Note: the PDK is modified. The flow below ran on ASAP7 with modified .lib files, in which the cells' delays, pin capacitances and power were randomly rescaled. The results are therefore not those of the original ASAP7. The other PDK files (.lef, .gds, wire RC) are unchanged.

==> src/rtl/multiplexer_2to1_if.sv <==
// multiplexer_2to1_if
//   Bundles the data/select/valid inputs and the selected outputs of
//   multiplexer_2to1.
//   master : drives a, b, select, in_valid; observes y, y_valid, y_comb, sel_toggles
//   slave  : the selector itself (inputs and outputs mirrored)
//   WIDTH     : data width of a, b, y, y_comb (1..64)
//   CNT_WIDTH : width of the select-transition counter
interface multiplexer_2to1_if #(
  parameter int WIDTH     = 1,
  parameter int CNT_WIDTH = 8
);
  logic [WIDTH-1:0]     a;
  logic [WIDTH-1:0]     b;
  logic                 select;
  logic                 in_valid;
  logic [WIDTH-1:0]     y;
  logic                 y_valid;
  logic [WIDTH-1:0]     y_comb;
  logic [CNT_WIDTH-1:0] sel_toggles;

  modport master (
    output a, b, select, in_valid,
    input  y, y_valid, y_comb, sel_toggles
  );

  modport slave (
    input  a, b, select, in_valid,
    output y, y_valid, y_comb, sel_toggles
  );
endinterface

==> src/rtl/multiplexer_2to1.sv <==
// multiplexer_2to1
//   Registered 2:1 selector with a combinational bypass copy and a
//   saturating counter of select changes for debug visibility.
//   clk : rising-edge clock
//   rst : synchronous, active-high reset
//   bus : multiplexer_2to1_if.slave
//         a, b, select, in_valid -> y (1-cycle), y_valid, y_comb (0-cycle),
//         sel_toggles (count of select changes on valid cycles, saturating)
module multiplexer_2to1 #(
  parameter int WIDTH     = 1,
  parameter int CNT_WIDTH = 8
) (
  input logic               clk,
  input logic               rst,
  multiplexer_2to1_if.slave bus
);

  localparam logic [CNT_WIDTH-1:0] CNT_MAX = {CNT_WIDTH{1'b1}};
  localparam logic [CNT_WIDTH-1:0] CNT_ONE = CNT_WIDTH'(1);

  logic [WIDTH-1:0]     sel_data_s;
  logic                 toggle_s;
  logic [WIDTH-1:0]     y_r;
  logic                 y_valid_r;
  logic [CNT_WIDTH-1:0] sel_toggles_r;
  logic                 last_sel_r;

  // Selected data, shared by the bypass output and the register stage.
  always_comb begin
    sel_data_s = bus.a;
    if (bus.select == 1'b1) begin
      sel_data_s = bus.b;
    end else begin
      sel_data_s = bus.a;
    end
  end

  // Counter step: a valid select change while the counter is not yet at its ceiling.
  always_comb begin
    toggle_s = 1'b0;
    if (bus.in_valid && (bus.select != last_sel_r) && (sel_toggles_r != CNT_MAX)) begin
      toggle_s = 1'b1;
    end else begin
      toggle_s = 1'b0;
    end
  end

  // Register stage and select tracking; y holds across invalid cycles.
  always_ff @(posedge clk) begin
    if (rst) begin
      y_r           <= {WIDTH{1'b0}};
      y_valid_r     <= 1'b0;
      sel_toggles_r <= {CNT_WIDTH{1'b0}};
      last_sel_r    <= 1'b0;
    end else begin
      y_valid_r <= bus.in_valid;
      if (bus.in_valid) begin
        y_r        <= sel_data_s;
        last_sel_r <= bus.select;
        if (toggle_s) begin
          sel_toggles_r <= sel_toggles_r + CNT_ONE;
        end
      end
    end
  end

  assign bus.y           = y_r;
  assign bus.y_valid     = y_valid_r;
  assign bus.y_comb      = sel_data_s;
  assign bus.sel_toggles = sel_toggles_r;

endmodule

==> src/flat_wrapper.sv <==
// flat-port wrapper written by rule: the top's interface ports become plain ports
module multiplexer_2to1_flat 
#(
  parameter int WIDTH     = 1,
  parameter int CNT_WIDTH = 8
)
  (clk, rst, bus_a, bus_b, bus_select, bus_in_valid, bus_y, bus_y_valid, bus_y_comb, bus_sel_toggles);
  multiplexer_2to1_if #(.WIDTH(WIDTH), .CNT_WIDTH(CNT_WIDTH)) bus_i ();
  input logic clk;
  input logic rst;
  input wire logic [$bits(bus_i.a)-1:0] bus_a;
  input wire logic [$bits(bus_i.b)-1:0] bus_b;
  input wire logic [$bits(bus_i.select)-1:0] bus_select;
  input wire logic [$bits(bus_i.in_valid)-1:0] bus_in_valid;
  output wire logic [$bits(bus_i.y)-1:0] bus_y;
  output wire logic [$bits(bus_i.y_valid)-1:0] bus_y_valid;
  output wire logic [$bits(bus_i.y_comb)-1:0] bus_y_comb;
  output wire logic [$bits(bus_i.sel_toggles)-1:0] bus_sel_toggles;
  assign bus_i.a = bus_a;
  assign bus_i.b = bus_b;
  assign bus_i.select = bus_select;
  assign bus_i.in_valid = bus_in_valid;
  assign bus_y = bus_i.y;
  assign bus_y_valid = bus_i.y_valid;
  assign bus_y_comb = bus_i.y_comb;
  assign bus_sel_toggles = bus_i.sel_toggles;
  multiplexer_2to1 #(.WIDTH(WIDTH), .CNT_WIDTH(CNT_WIDTH)) u_core (.clk(clk), .rst(rst), .bus(bus_i));
endmodule
==> config.mk <==
export PLATFORM = asap7
export DESIGN_NAME = multiplexer_2to1_flat
export DESIGN_NICKNAME = d
export VERILOG_FILES = /design/src/rtl/multiplexer_2to1_if.sv /design/src/rtl/multiplexer_2to1.sv /design/src/flat_wrapper.sv
export SDC_FILE = /design/constraint.sdc
export NUM_CORES = 1
export LEC_CHECK = 0
export BC_NLDM_LIB_FILES = /design/modified/asap7sc7p5t_AO_RVT_FF_nldm_211120.lib /design/modified/asap7sc7p5t_INVBUF_RVT_FF_nldm_220122.lib /design/modified/asap7sc7p5t_OA_RVT_FF_nldm_211120.lib /design/modified/asap7sc7p5t_SIMPLE_RVT_FF_nldm_211120.lib /design/modified/asap7sc7p5t_SEQ_RVT_FF_nldm_220123.lib
export CORE_AREA = 1 1 5.1 5.3
export CORNER = BC
export DETAILED_ROUTE_END_ITERATION = 12
export DIE_AREA = 0 0 6.1 6.3
export DONT_BUFFER_PORTS = 1
export PLACE_DENSITY_LB_ADDON = 0.12
export SLEW_MARGIN = 0
export SYNTH_ARGS = -nofsm -noshare
export SYNTH_HDL_FRONTEND = slang
export SYNTH_SLANG_ARGS = --single-unit
==> constraint.sdc <==
# times in ps, capacitances in fF
create_clock -name clk -period 390 [get_ports clk]
set_clock_uncertainty 20 [all_clocks]
set_input_delay 78 -clock clk [delete_from_list [all_inputs] [get_ports clk]]
set_output_delay 78 -clock clk [all_outputs]
set_load 2 [all_outputs]
==> asap7_excerpts/config.mk <==
# Some lines of asap7/config.mk
# The design's config.mk overrides what is set with ?=.
export DONT_USE_CELLS          = *x1p*_ASAP7* *xp*_ASAP7*
export DONT_USE_CELLS          += SDF* ICG*
export IO_PLACER_H             ?= M4
export IO_PLACER_V             ?= M5
export MIN_ROUTING_LAYER       ?= M2
export MIN_CLK_ROUTING_LAYER   ?= M4
export MAX_ROUTING_LAYER       ?= M7
==> asap7_excerpts/tech.lef <==
# Some lines of asap7/lef/asap7_tech_1x_201209.lef
LAYER M2
  TYPE ROUTING ;
  DIRECTION HORIZONTAL ;
  WIDTH 0.018 ;
  PITCH 0.045 0.036 ;
END M2
LAYER M3
  TYPE ROUTING ;
  DIRECTION VERTICAL ;
  PITCH 0.036 ;
  WIDTH 0.018 ;
END M3
LAYER M4
  TYPE ROUTING ;
  DIRECTION HORIZONTAL ;
  PITCH 0.048 ;
  WIDTH 0.024 ;
END M4
LAYER M5
  TYPE ROUTING ;
  DIRECTION VERTICAL ;
  PITCH 0.048 ;
  WIDTH 0.024 ;
END M5
LAYER M6
  TYPE ROUTING ;
  DIRECTION HORIZONTAL ;
  PITCH 0.064 ;
  WIDTH 0.032 ;
END M6
LAYER M7
  TYPE ROUTING ;
  DIRECTION VERTICAL ;
  PITCH 0.064 ;
  WIDTH 0.032 ;
  TYPE ROUTING ;
  DIRECTION VERTICAL ;
END M7
# Some lines of asap7/lef/asap7sc7p5t_28_R_1x_220121a.lef
SITE asap7sc7p5t
  CLASS CORE ;
  SIZE 0.054 BY 0.270 ;
END asap7sc7p5t
==> asap7_excerpts/setRC.tcl <==
# Some lines of asap7/setRC.tcl
# Resistance in kohm and capacitance in fF, per um of wire. Final timing uses extracted values instead.
set_layer_rc -layer M2 -resistance 4.62311E-02 -capacitance 1.84542E-01
set_layer_rc -layer M3 -resistance 3.63251E-02 -capacitance 1.53955E-01
set_layer_rc -layer M4 -resistance 2.03083E-02 -capacitance 1.89434E-01
set_layer_rc -layer M5 -resistance 1.93005E-02 -capacitance 1.71593E-01
set_layer_rc -layer M6 -resistance 1.18619E-02 -capacitance 1.76146E-01
set_layer_rc -layer M7 -resistance 1.25311E-02 -capacitance 1.47030E-01
set_wire_rc -signal -resistance 3.23151E-02 -capacitance 1.73323E-01
set_wire_rc -clock -resistance 5.13971E-02 -capacitance 1.44549E-01
==> asap7_excerpts/modified/cells.lib <==
/* Modified .lib (not the original ASAP7 values) */
/* An excerpt, not the whole library; the values are the modified ones that the flow read. It holds,
   for a selection of cell families, the type with the most instances after synthesis of the first
   run. It also covers part of the worst setup path after layout of the first run. Delay tables are
   given for some arcs of that path, cut to the rows and columns near its slews and loads. Of an
   arc's conditions, only those that set its delay on the path are kept. The other tables are
   samples, cut to their first index points. All files have the units and conditions of the first.
   Everything else is left out. */
/* /design/modified/asap7sc7p5t_AO_RVT_FF_nldm_211120.lib (modified) */
library (asap7sc7p5t_AO_RVT_FF_nldm_211120) {
  delay_model : table_lookup;
  capacitive_load_unit (1,ff);
  leakage_power_unit : "1pW";
  time_unit : "1ps";
  voltage_unit : "1V";
  nom_voltage : 0.77;
  lu_table_template (delay_template_7x7_x1) {
    variable_1 : input_net_transition;
    variable_2 : total_output_net_capacitance;
  }
  cell (AO21x1_ASAP7_75t_R) {
    area : 0.08748;
    leakage_power () {
      value : 72.9934;
    }
    pin (Y) {
      direction : output;
      function : "(A1 * A2) + (B)";
      timing () {
        related_pin : "A2";
        timing_sense : positive_unate;
        timing_type : combinational;
        cell_fall (delay_template_7x7_x1) {
          index_1 ("20, 40");
          index_2 ("0.72, 1.44, 2.88");
          values ( \
            "32.5331, 36.6113, 43.6687", \
            "39.3768, 43.572, 50.7006" \
          );
        }
      }
    }
    pin (A1) {
      direction : input;
      capacitance : 0.824611;
    }
    pin (A2) {
      direction : input;
      capacitance : 0.84345;
    }
    pin (B) {
      direction : input;
      capacitance : 0.843836;
    }
  }
}
/* /design/modified/asap7sc7p5t_INVBUF_RVT_FF_nldm_220122.lib (modified) */
library (asap7sc7p5t_INVBUF_RVT_FF_nldm_211120) {
  lu_table_template (delay_template_7x7_x1) {
    variable_1 : input_net_transition;
    variable_2 : total_output_net_capacitance;
  }
  power_lut_template (power_template_7x7_x1) {
    variable_1 : input_transition_time;
    variable_2 : total_output_net_capacitance;
  }
  cell (BUFx6f_ASAP7_75t_R) {
    area : 0.1458;
    leakage_power () {
      value : 156.558;
    }
    pin (Y) {
      direction : output;
      function : "A";
      timing () {
        related_pin : "A";
        timing_sense : positive_unate;
        timing_type : combinational;
        cell_rise (delay_template_7x7_x1) {
          index_1 ("5, 10, 20");
          index_2 ("2.88, 5.76, 11.52");
          values ( \
            "19.2289, 22.1507, 27.2032", \
            "21.9389, 24.8459, 29.8546", \
            "26.2995, 29.2402, 34.2705" \
          );
        }
      }
    }
    pin (A) {
      direction : input;
      capacitance : 1.42648;
    }
  }
  cell (INVx1_ASAP7_75t_R) {
    area : 0.04374;
    leakage_power () {
      value : 28.0499;
    }
    pin (Y) {
      direction : output;
      function : "!A";
      timing () {
        related_pin : "A";
        timing_sense : negative_unate;
        timing_type : combinational;
        cell_rise (delay_template_7x7_x1) {
          index_1 ("5, 10");
          index_2 ("0.72, 1.44, 2.88");
          values ( \
            "6.38359, 8.81087, 13.5639", \
            "8.20021, 10.8778, 15.6094" \
          );
        }
      }
      internal_power () {
        related_pin : "A";
        rise_power (power_template_7x7_x1) {
          index_1 ("5, 10");
          index_2 ("0.72, 1.44, 2.88");
          values ( \
            "0.0811793, 0.0836072, 0.0855993", \
            "0.0781617, 0.0796229, 0.0811018" \
          );
        }
      }
    }
    pin (A) {
      direction : input;
      capacitance : 0.970877;
    }
  }
}
/* /design/modified/asap7sc7p5t_OA_RVT_FF_nldm_211120.lib (modified) */
library (asap7sc7p5t_OA_RVT_FF_nldm_211120) {
  lu_table_template (delay_template_7x7_x1) {
    variable_1 : input_net_transition;
    variable_2 : total_output_net_capacitance;
  }
  power_lut_template (power_template_7x7_x1) {
    variable_1 : input_transition_time;
    variable_2 : total_output_net_capacitance;
  }
  cell (OA211x2_ASAP7_75t_R) {
    area : 0.11664;
    leakage_power () {
      value : 88.9947;
    }
    pin (Y) {
      direction : output;
      function : "(A1 * B * C) + (A2 * B * C)";
      timing () {
        related_pin : "A2";
        timing_sense : positive_unate;
        timing_type : combinational;
        cell_fall (delay_template_7x7_x1) {
          index_1 ("20, 40");
          index_2 ("1.44, 2.88, 5.76");
          values ( \
            "49.5071, 54.6898, 63.0631", \
            "59.9939, 65.1342, 73.5511" \
          );
        }
      }
      timing () {
        related_pin : "B";
        timing_sense : positive_unate;
        timing_type : combinational;
        when : "(A1 * A2 * C)";
        cell_fall (delay_template_7x7_x1) {
          index_1 ("10, 20, 40");
          index_2 ("1.44, 2.88");
          values ( \
            "50.5074, 55.856", \
            "56.3249, 61.6811", \
            "69.2707, 74.5668" \
          );
        }
      }
      internal_power () {
        related_pin : "C";
        when : "(!A1 * A2 * B)";
        rise_power (power_template_7x7_x1) {
          index_1 ("5, 10, 20");
          index_2 ("1.44, 2.88");
          values ( \
            "0.195916, 0.201037", \
            "0.194099, 0.199047", \
            "0.191844, 0.196024" \
          );
        }
      }
    }
    pin (A1) {
      direction : input;
      capacitance : 0.784691;
    }
    pin (A2) {
      direction : input;
      capacitance : 0.827108;
    }
    pin (B) {
      direction : input;
      capacitance : 0.633675;
    }
    pin (C) {
      direction : input;
      capacitance : 0.648528;
    }
  }
}
/* /design/modified/asap7sc7p5t_SIMPLE_RVT_FF_nldm_211120.lib (modified) */
library (asap7sc7p5t_SIMPLE_RVT_FF_nldm_250407) {
  lu_table_template (delay_template_7x7) {
    variable_1 : input_net_transition;
    variable_2 : total_output_net_capacitance;
  }
  cell (AND2x2_ASAP7_75t_R) {
    area : 0.08748;
    cell_leakage_power : 58.4893;
    leakage_power () {
      value : 58.4893;
    }
    pin (Y) {
      direction : output;
      function : "(A * B)";
      timing () {
        related_pin : "A";
        timing_sense : positive_unate;
        timing_type : combinational;
        cell_rise (delay_template_7x7) {
          index_1 ("5, 10, 20");
          index_2 ("1.44, 2.88, 5.76");
          values ( \
            "16.7122, 19.5738, 24.5101", \
            "17.8277, 20.6866, 25.6164", \
            "19.8184, 22.6925, 27.6369" \
          );
        }
      }
    }
    pin (A) {
      direction : input;
      capacitance : 0.644701;
    }
    pin (B) {
      direction : input;
      capacitance : 0.657793;
    }
  }
  cell (NAND2x1_ASAP7_75t_R) {
    area : 0.08748;
    cell_leakage_power : 55.4973;
    leakage_power () {
      value : 55.4973;
    }
    pin (Y) {
      direction : output;
      function : "(!A) + (!B)";
      timing () {
        related_pin : "A";
        timing_sense : negative_unate;
        timing_type : combinational;
        cell_rise (delay_template_7x7) {
          index_1 ("5, 10, 20");
          index_2 ("0.72, 1.44, 2.88");
          values ( \
            "12.6406, 15.9042, 22.2484", \
            "15.3122, 18.5954, 24.9827", \
            "20.0397, 23.9462, 30.5853" \
          );
        }
      }
    }
    pin (A) {
      direction : input;
      capacitance : 1.45662;
    }
    pin (B) {
      direction : input;
      capacitance : 1.45874;
    }
  }
  cell (NOR2x1_ASAP7_75t_R) {
    area : 0.08748;
    cell_leakage_power : 36.6983;
    leakage_power () {
      value : 36.6983;
    }
    pin (Y) {
      direction : output;
      function : "(!A * !B)";
      timing () {
        related_pin : "A";
        timing_sense : negative_unate;
        timing_type : combinational;
        cell_rise (delay_template_7x7) {
          index_1 ("5, 10, 20");
          index_2 ("0.72, 1.44");
          values ( \
            "11.5322, 14.743", \
            "13.6037, 16.9169", \
            "16.2724, 20.2227" \
          );
        }
      }
    }
    pin (A) {
      direction : input;
      capacitance : 1.39448;
    }
    pin (B) {
      direction : input;
      capacitance : 1.41336;
    }
  }
  cell (OR4x1_ASAP7_75t_R) {
    area : 0.10206;
    cell_leakage_power : 49.8518;
    leakage_power () {
      value : 49.8518;
    }
    pin (Y) {
      direction : output;
      function : "(A) + (B) + (C) + (D)";
      timing () {
        related_pin : "B";
        timing_sense : positive_unate;
        timing_type : combinational;
        cell_fall (delay_template_7x7) {
          index_1 ("40, 80, 160");
          index_2 ("1.44, 2.88");
          values ( \
            "59.9077, 68.4061", \
            "70.8363, 79.5471", \
            "89.3834, 98.4114" \
          );
        }
      }
    }
    pin (A) {
      direction : input;
      capacitance : 0.683207;
    }
    pin (B) {
      direction : input;
      capacitance : 0.638191;
    }
    pin (C) {
      direction : input;
      capacitance : 0.636827;
    }
    pin (D) {
      direction : input;
      capacitance : 0.655661;
    }
  }
  cell (XNOR2x2_ASAP7_75t_R) {
    area : 0.16038;
    cell_leakage_power : 91.0754;
    leakage_power () {
      value : 91.0754;
    }
    pin (Y) {
      direction : output;
      function : "(A * B) + (!A * !B)";
      timing () {
        related_pin : "A";
        timing_sense : non_unate;
        timing_type : combinational;
        cell_rise (delay_template_7x7) {
          index_1 ("5, 10, 20");
          index_2 ("1.44, 2.88, 5.76");
          values ( \
            "32.3471, 35.8842, 42.2347", \
            "34.1495, 37.6951, 44.0391", \
            "37.3041, 40.8452, 47.2056" \
          );
        }
      }
    }
    pin (A) {
      direction : input;
      capacitance : 1.26622;
    }
    pin (B) {
      direction : input;
      capacitance : 1.18678;
    }
  }
}
/* /design/modified/asap7sc7p5t_SEQ_RVT_FF_nldm_220123.lib (modified) */
library (asap7sc7p5t_SEQ_RVT_FF_nldm_220123) {
  lu_table_template (delay_template_7x7) {
    variable_1 : input_net_transition;
    variable_2 : total_output_net_capacitance;
  }
  power_lut_template (passive_power_template_7x1) {
    variable_1 : input_transition_time;
  }
  cell (DFFHQNx1_ASAP7_75t_R) {
    area : 0.2916;
    leakage_power () {
      value : 111.517;
    }
    pin (QN) {
      direction : output;
      function : "IQN";
      timing () {
        related_pin : "CLK";
        timing_sense : non_unate;
        timing_type : rising_edge;
        cell_fall (delay_template_7x7) {
          index_1 ("20, 40, 80");
          index_2 ("5.76, 11.52");
          values ( \
            "69.9735, 88.9088", \
            "74.9907, 93.9127", \
            "81.6193, 100.521" \
          );
        }
      }
    }
    pin (CLK) {
      direction : input;
      capacitance : 0.678613;
      internal_power () {
        when : "(!D * !QN)";
        fall_power (passive_power_template_7x1) {
          index_1 ("5, 10");
          values ( \
            "0.613148, 0.608199" \
          );
        }
      }
    }
    pin (D) {
      direction : input;
      capacitance : 0.807755;
    }
    ff (IQN,IQNN) {
      clocked_on : "CLK";
      next_state : "!D";
    }
  }
}
Results with the modified .lib:
---- After elaboration in Yosys (flattened, before gate mapping) ----
Index checks and enable logic that the tools add are counted.
storage, ports and cells
  input port bits ......................... 6
  flip-flop bits (word level) ............. 11
cells by class
  reductions and logical operators ........ 3
  add/sub/neg operators ................... 1
  mux-type cells .......................... 2
  equal/unequal tests ..................... 2
operators by type and width
  kind                                                           number
  8-bit by 1-bit adder with 8-bit output, second input constant  1
  8-bit inequality test, second input constant                   1
  1-bit logical AND                                              2
  1-bit two-way mux                                              2
  2-bit AND reduction                                            1
  1-bit inequality test                                          1

---- Longest topological paths before layout ----
Gate-level depths: netlist of the first run.
  depth in word-level cells ............... 5
  depth in mapped cells ................... 5

---- Worst setup path after synthesis of the first run ----
No wires, ideal clock.
  path kind ............................... reg-to-reg
  from .................................... reg u_core.sel_toggles_r[4], in the netlist u_core.bus.sel_toggles[4]
  to ...................................... reg u_core.sel_toggles_r[1], in the netlist u_core.bus.sel_toggles[1]
  data arrival time ....................... 274.2 ps
  setup time .............................. 16.3 ps
  required time ........................... 353.7 ps
  path slack .............................. 79.5 ps
  cell stages (with the launch flop) ...... 6
  cell sequence ........................... DFFHQNx1 -> BUFx6f -> OR4x1 -> OA211x2 -> AO21x1 -> OA211x2
on the way
  word-level cells in the longest chain between the ends .. 4
RTL lines
  item                           line                    source
  start: declaration             multiplexer_2to1.sv:25  logic [CNT_WIDTH-1:0] sel_toggles_r;
  start signal: assignment       multiplexer_2to1.sv:53  sel_toggles_r <= {CNT_WIDTH{1'b0}};
  start signal: assignment       multiplexer_2to1.sv:61  sel_toggles_r <= sel_toggles_r + CNT_ONE;
  8-bit inequality test          multiplexer_2to1.sv:41  if (bus.in_valid && (bus.select != last_sel_r) && (sel_toggles_r != CNT_MAX)) begin
  1-bit logical AND              multiplexer_2to1.sv:41
  1-bit two-way mux              multiplexer_2to1.sv:41
  2-bit AND reduction (no line)  -
No other way between the ends.
A chain may end at the register's enable or synchronous reset.

---- Worst setup path after layout of the first run ----
  from .................................... reg u_core.sel_toggles_r[5], in the netlist u_core.bus.sel_toggles[5]
  to ...................................... reg u_core.sel_toggles_r[1], in the netlist u_core.bus.sel_toggles[1]
Same word-level chain as after synthesis.

---- Use of the excerpt's cells after synthesis of the first run ----
instances and area
  cell type                      number  area of all instances (sq um)
  INVx1                          13      0.569
  DFFHQNx1                       11      3.208
  OA211x2                        5       0.583
  NAND2x1                        5       0.437
  OR4x1                          4       0.408
  AO21x1                         3       0.262
  AND2x2                         2       0.175
  NOR2x1                         2       0.175
  XNOR2x2                        1       0.160
  BUFx6f                         1       0.146
  types not in the excerpt (11)  16      1.779
  total                          63      7.902

---- Cell delays on the worst setup path of the routed design of the first run ----
Loads are pin plus wire capacitance. Wire resistance can move a delay away from a plain table lookup.
start of the path
  path kind ............................... reg-to-reg
  clock arrival at the launching flip-flop .. 55.9 ps
arc by arc
  cell type  timing arc  edges         input wire delay (ps)  slew at the input (ps)  load capacitance (fF)  arc delay (ps)
  DFFHQNx1   CLK to QN   rise to fall  0.0                    31.3                    6.18                   73.8
  OR4x1      B to Y      fall to fall  0.9                    53.2                    2.55                   70.0
  OA211x2    A2 to Y     fall to fall  0.3                    36.3                    2.52                   61.9
  AO21x1     A2 to Y     fall to fall  0.1                    26.0                    0.80                   35.0
  OA211x2    B to Y      fall to fall  0.1                    15.5                    0.85                   51.5
end of the path
  data arrival time ....................... 349.5 ps
  required time ........................... 424.6 ps
  path slack .............................. 75.1 ps

Results with the modified .lib:
==> results of run 1 <==
[cell usage in the layout (no fill, tap or decap)]
master and n:
INVx1 13, DFFHQNx1 11, NAND2x1 5, OA211x2 5, BUFx2 5, OR4x1 4, AO21x1 3, OR3x1 3
AND2x2 2, OR5x1 2, AOI21x1 2, NOR2x1 2, AND3x1 2, XNOR2x2 1, OAI22x1 1, OA21x2 1
XOR2x2 1, AND4x1 1, OAI21x1 1, AOI211x1 1, BUFx4 1, BUFx3 1
[worst max path at each step]
stage / to / slack, ps / depth (start not counted)
4_1_cts: u_core.bus.sel_toggles[1]$_SDFFE_PP0P_ / 77 / 4
2_1_floorplan: u_core.bus.sel_toggles[1]$_SDFFE_PP0P_ / 80 / 5
6_report: u_core.bus.sel_toggles[1]$_SDFFE_PP0P_ / 75 / 4
3_5_place_dp: u_core.bus.sel_toggles[1]$_SDFFE_PP0P_ / 73 / 4
5_1_grt: u_core.bus.sel_toggles[1]$_SDFFE_PP0P_ / 68 / 4
3_3_place_gp: u_core.bus.sel_toggles[1]$_SDFFE_PP0P_ / 73 / 4
[registers in the layout, indices dropped and copies added, names as in the netlist]
signal / cells
u_core.last_sel_r: 1
u_core.bus.y_valid: 1
u_core.bus.y: 1
u_core.bus.sel_toggles: 8
[cell type report]
type | count | area (um^2)
fill | 87 | 7.29
multi-input combinational | 37 | 3.91
sequential | 11 | 3.21
tap | 30 | 0.875
inverter | 13 | 0.569
clock buffer | 4 | 0.321
timing repair buffer | 3 | 0.233
[power by group]
| part | internal (uW) | switching [uW] | leakage, uW | total (uW) |
|---|---|---|---|---|
| combinational | 3.12 | 5.57 | 0.00218 | 8.70 |
| clock | 12.6 | 17.7 | 0.000124 | 30.3 |
| sequential | 36.8 | 1.57 | 0.00133 | 38.4 |
| total | 52.5 | 24.9 | 0.00363 | 77.4 |
[worst register-to-register path, stage delays in order, from the launching register on]
cell and delay (ps):
DFFHQNx1 74, OR4x1 71, OA211x2 62, AO21x1 35, OA211x2 52
[logic make-up (layout without fill, tap and decap cells)]
| logic type | after synthesis | after routing | synth area share |
|---|---|---|---|
| flops | 11 | 11 | 0.406 |
| buf+inv | 15 | 20 | 0.0996 |
| simple gates | 21 | 21 | 0.249 |
| xor+xnor | 2 | 2 | 0.0406 |
| compound gates | 14 | 14 | 0.205 |
[stage by stage]
stage	cells	setup WS, ps	utilization	instance area, um^2	hold slack [ps]
6_report	98	75.1	0.556	9.11	16.1
5_1_grt	98	68.1	0.556	9.11	14.1
4_1_cts	98	76.6	0.556	9.11	15.1
3_5_place_dp	92	73.4	0.527	8.65	41.9
3_3_place_gp	92	73.0	0.527	8.65	41.2
2_1_floorplan	63	79.5	-	7.90	40.5
[layer usage]
metal  vias up  track usage  part of all wire  wire, um
M5           0       0.0359             0.093        13
M7           -            0                 0         0
M3          41       0.0757              0.42        59
M4          16       0.0344              0.12        17
M6           0            0                 0         0
M1         225            -                 -         -
M2         302       0.0987              0.36        50
[repair_timing]
action / in CTS / in global routing
setup buffers: 0 / 0
endpoints found under the hold margin: 3 / 0
hold buffers: 2 / 0
gates resized for setup: 0 / 0
==> results.json, run 1 <==
{
  "grt_setup_unrepaired": "no",
  "antennaDiodeCount": 0,
  "ys_types": 21,
  "synth_seq_cells": 11,
  "r2r-start": "u_core.bus.sel_toggles[5]$_SDFFE_PP0P_",
  "post_drt_via_cell_ratio": 5.96,
  "worst-path-buf-inv": 0,
  "crit_top_cell": "OA211x2",
  "yosys.area.top_type": "DFFHQNx1",
  "detail-route-antenna-nets": 0,
  "setup_tns_ps": 0,
  "ys_top_cells_by_count": "INVx1, DFFHQNx1, NAND2x1, OA211x2, OR4x1",
  "min_period_ps": 315,
  "drive_above_1_share": 0.250,
  "synth.most_common_cell": "INVx1",
  "setup_violations": 0,
  "synth.top_cell.area_share": 0.406,
  "area_growth_syn_to_layout_pct": 15.3,
  "drt_pass1_iterations": 2,
  "syn-num-nets": 69,
  "rows": 15,
  "cts_tree": "built",
  "die_h_um": 6.30,
  "cts_root_buffer": "BUFx2",
  "numCtsBuffers": 3,
  "drcViolationCount": 0,
  "boundaryPins": 17,
  "r2r_setup_slack_ps": 75,
  "finalWirelength_um": 140,
  "dpl.hpwl_um": 108,
  "clk_path_buf_depth": 2,
  "cp.required_ps": 425,
  "crit_path_end_kind": "flip-flop",
  "core_area_um2": 16.4,
  "place_congestion": 0.492,
  "cpMaxStageDelayCell": "DFFHQNx1",
  "grt_pass1_wl_um": 226,
  "io_buffers": 0,
  "arrival_ps": 350,
  "p_total_uw": 77.4,
  "tightest_slew_ps": 66.7,
  "drt_iter0_drc": 27,
  "fin_crit_sh": 0.808,
  "hold_path_class": "primary input to flip-flop",
  "crit_path_max_incr_delay_ps": 74,
  "netlist_top_cells_area": "DFFHQNx1, OA211x2, INVx1",
  "hold_viol": 0,
  "cts.sinks": 11,
  "async_reset_ff_frac": 0,
  "irDropWorstVdd_mv": 2.00,
  "overflow": 0,
  "cpLargestDelayFamily": "compound AO/OA/AOI/OAI gates",
  "r2r_end": "u_core.bus.sel_toggles[1]$_SDFFE_PP0P_",
  "maxCapViolations": 0,
  "start_util": 0.482,
  "hold_path_end": "u_core.bus.sel_toggles[6]$_SDFFE_PP0P_",
  "die_w_um": 6.10,
  "die_area_um2": 38.4,
  "hold_depth": 2,
  "reg2regPathDepth": 4,
  "p_leak_uw": 0.00363,
  "ys_warn_count": 1,
  "startpoint": "u_core.bus.sel_toggles[5]$_SDFFE_PP0P_",
  "outcome": "finished, final reports clean",
  "min_from": "rst",
  "power.density_nw_per_um2": 8490,
  "synth_area_um2": 7.90,
  "wire_per_inst_um": 1.43,
  "via_count": 584,
  "htreeDepth": 1,
  "finalNetCount": 75,
  "path_clk_slew_ps": 31,
  "track_usage": 0.0485,
  "critPathLaunchType": "flip-flop",
  "grt_max_degree": 8,
  "synthCells": 63,
  "synthFlopType": "DFFHQNx1",
  "postSynthAreaPerCell_um2": 0.125,
  "clock_latency_ps": 56,
  "seq_area_frac_synth": 0.406,
  "path_class": "flip-flop to flip-flop",
  "critical_path.cell_chain": "OR4x1 > OA211x2 > AO21x1 > OA211x2",
  "crit_path_max_fanout": 6,
  "grt_pass1_vias": 529,
  "max-slew-margin-rel": 0.792,
  "fmaxAchievable_mhz": 3180,
  "final-max-slew-violation-count": 0
}
Power figures use the tool's default switching activity.
==> inputs of run 2 (changes only) <==
clock period = 280 ps   (was 390 ps; I/O delays follow)
Results with the modified .lib:
==> run 2 against run 1 <==
The flow now finishes with violations (setup timing). Global-route usage up 0.37 points. Maximum frequency up 9.5%. Largest cell class unchanged. First-iteration DRC count fell by 74%. Worst setup slack lost 83 ps. Register-to-register slack worse by 83 ps. Hold slack worse by 10 ps. Die area stayed put. Non-clock buffer count increased by 16. Power up 44%. Final cell count increased by 16%.
==> results.json, run 2 (synthesized netlist as in run 1, its figures left out) <==
{
  "outcome": "finished with violations",
  "violations": "setup timing",
  "cts_tree": "built",
  "cts_root_buffer": "BUFx2",
  "numCtsBuffers": 3,
  "hold_path_class": "primary input to flip-flop",
  "tightest_slew_ps": 51.9,
  "via_count": 620,
  "utilization": 0.638,
  "clock_latency_ps": 55,
  "drt_pass1_iterations": 4,
  "drive_above_1_share": 0.405,
  "final_cell_mix": "INVx1, BUFx3, DFFHQNx1",
  "rows": 15,
  "irDropWorstVdd_mv": 2.95,
  "dpl.hpwl_um": 117,
  "crit_path_max_fanout": 5,
  "cts.sinks": 11,
  "critPathLaunchType": "flip-flop",
  "wire_per_inst_um": 1.32,
  "place_congestion": 0.508,
  "htreeDepth": 1,
  "arrival_ps": 324,
  "setup_tns_ps": -20.1,
  "largest_register_ffs": 8,
  "die_h_um": 6.30,
  "setup_slack_ps": -7.51,
  "path_class": "flip-flop to flip-flop",
  "finalWirelength_um": 150,
  "detail-route-antenna-nets": 0,
  "die_area_um2": 38.4,
  "boundaryPins": 17,
  "finalNetCount": 91,
  "use_m3": 0.101,
  "grt_max_degree": 8,
  "fmaxAchievable_mhz": 3480,
  "power.density_nw_per_um2": 10600,
  "hold_viol": 0,
  "path_clk_slew_ps": 31,
  "clk_path_buf_depth": 2,
  "area_growth_syn_to_layout_pct": 32.5,
  "track_usage": 0.0522,
  "antennaDiodeCount": 0,
  "max-slew-margin-rel": 0.838,
  "drt_iter0_drc": 7,
  "grt_setup_unrepaired": "yes",
  "die_w_um": 6.10,
  "p_leak_uw": 0.00470,
  "fin_crit_sh": 1.03,
  "min_period_ps": 288,
  "drcViolationCount": 0,
  "overflow": 0,
  "post_cts_resized": 0,
  "cts_setup_buffers": 0,
  "final-max-slew-violation-count": 0,
  "crit_path_end_kind": "flip-flop",
  "start_util": 0.482,
  "grtUsagem4": 0.0275,
  "m2_usage": 0.0974,
  "core_area_um2": 16.4,
  "maxCapViolations": 0,
  "post_drt_via_cell_ratio": 5.44,
  "grt_pass1_vias": 636,
  "io_buffers": 0,
  "grt-busiest-layer": "M3",
  "cp.required_ps": 316,
  "setup_violations": 3,
  "grt_pass1_wl_um": 245
}
## run 2: changes by cell type in the layout (fill, tap and decap cells not counted)
cell and change:
BUFx3 +12, OR3x1 -1, BUFx2 +4, OR3x2 +1
## run 2: metrics by stage
step | area, um^2 | hold WS [ps] | power (uW) | setup WS [ps] | std cells
3_5_place_dp | 9.71 | 33.5 | 69.6 | -12.2 | 104
2_1_floorplan | 7.92 | 38.6 | 66.6 | -30.3 | 63
4_1_cts | 10.4 | 0.783 | 111 | -6.75 | 113
3_3_place_gp | 9.71 | 33.2 | 69.5 | -11.1 | 104
5_1_grt | 10.5 | 5.70 | 115 | -14.6 | 114
6_report | 10.5 | 5.99 | 111 | -7.51 | 114
## run 2: final timing paths
check	startpoint	endpoint	slack, ps	cells after the start
max	u_core.bus.sel_toggles[1]$_SDFFE_PP0P_	u_core.bus.sel_toggles[5]$_SDFFE_PP0P_	-8	4
min	rst	u_core.bus.sel_toggles[7]$_SDFFE_PP0P_	6	2
max reg2reg	u_core.bus.sel_toggles[1]$_SDFFE_PP0P_	u_core.bus.sel_toggles[5]$_SDFFE_PP0P_	-8	4
min reg2reg	u_core.bus.sel_toggles[7]$_SDFFE_PP0P_	u_core.bus.sel_toggles[7]$_SDFFE_PP0P_	61	2
## run 2: repair_timing
item	CTS	global route
endpoints found under the setup margin	5	5
hold buffers	5	1
pin swaps	3	2
cloned	0	0
endpoints found under the hold margin	7	1
## run 2: area by class of cell
| class | count | area (um^2) |
|---|---|---|
| multi-input cells | 37 | 3.92 |
| flip-flops and latches | 11 | 3.21 |
| well taps | 30 | 0.875 |
| repair buffers | 19 | 1.57 |
| inverters | 13 | 0.569 |
| clock buffers | 4 | 0.321 |
| fillers | 102 | 5.93 |
## run 2: critical path, cell delays in order (launching register included)
cell and delay [ps]:
DFFHQNx1 55, OR4x1 69, OR3x2 71, OR4x1 54, AND3x1 18
## run 2: power breakdown
part           total, uW  internal (uW)  switching (uW)
Sequential          52.7           51.2            1.44
Combinational       17.3           7.37            9.87
Clock               41.3           17.5            23.8
Total                111           76.1            35.1
## run 2: layer usage
| layer | up-vias | share of wire | wire, um |
|---|---|---|---|
| M1 | 257 | - | - |
| M2 | 318 | 0.37 | 56 |
| M3 | 32 | 0.45 | 68 |
| M4 | 13 | 0.10 | 15 |
| M5 | 0 | 0.067 | 10 |
| M6 | 0 | 0 | 0 |
| M7 | - | 0 | 0 |
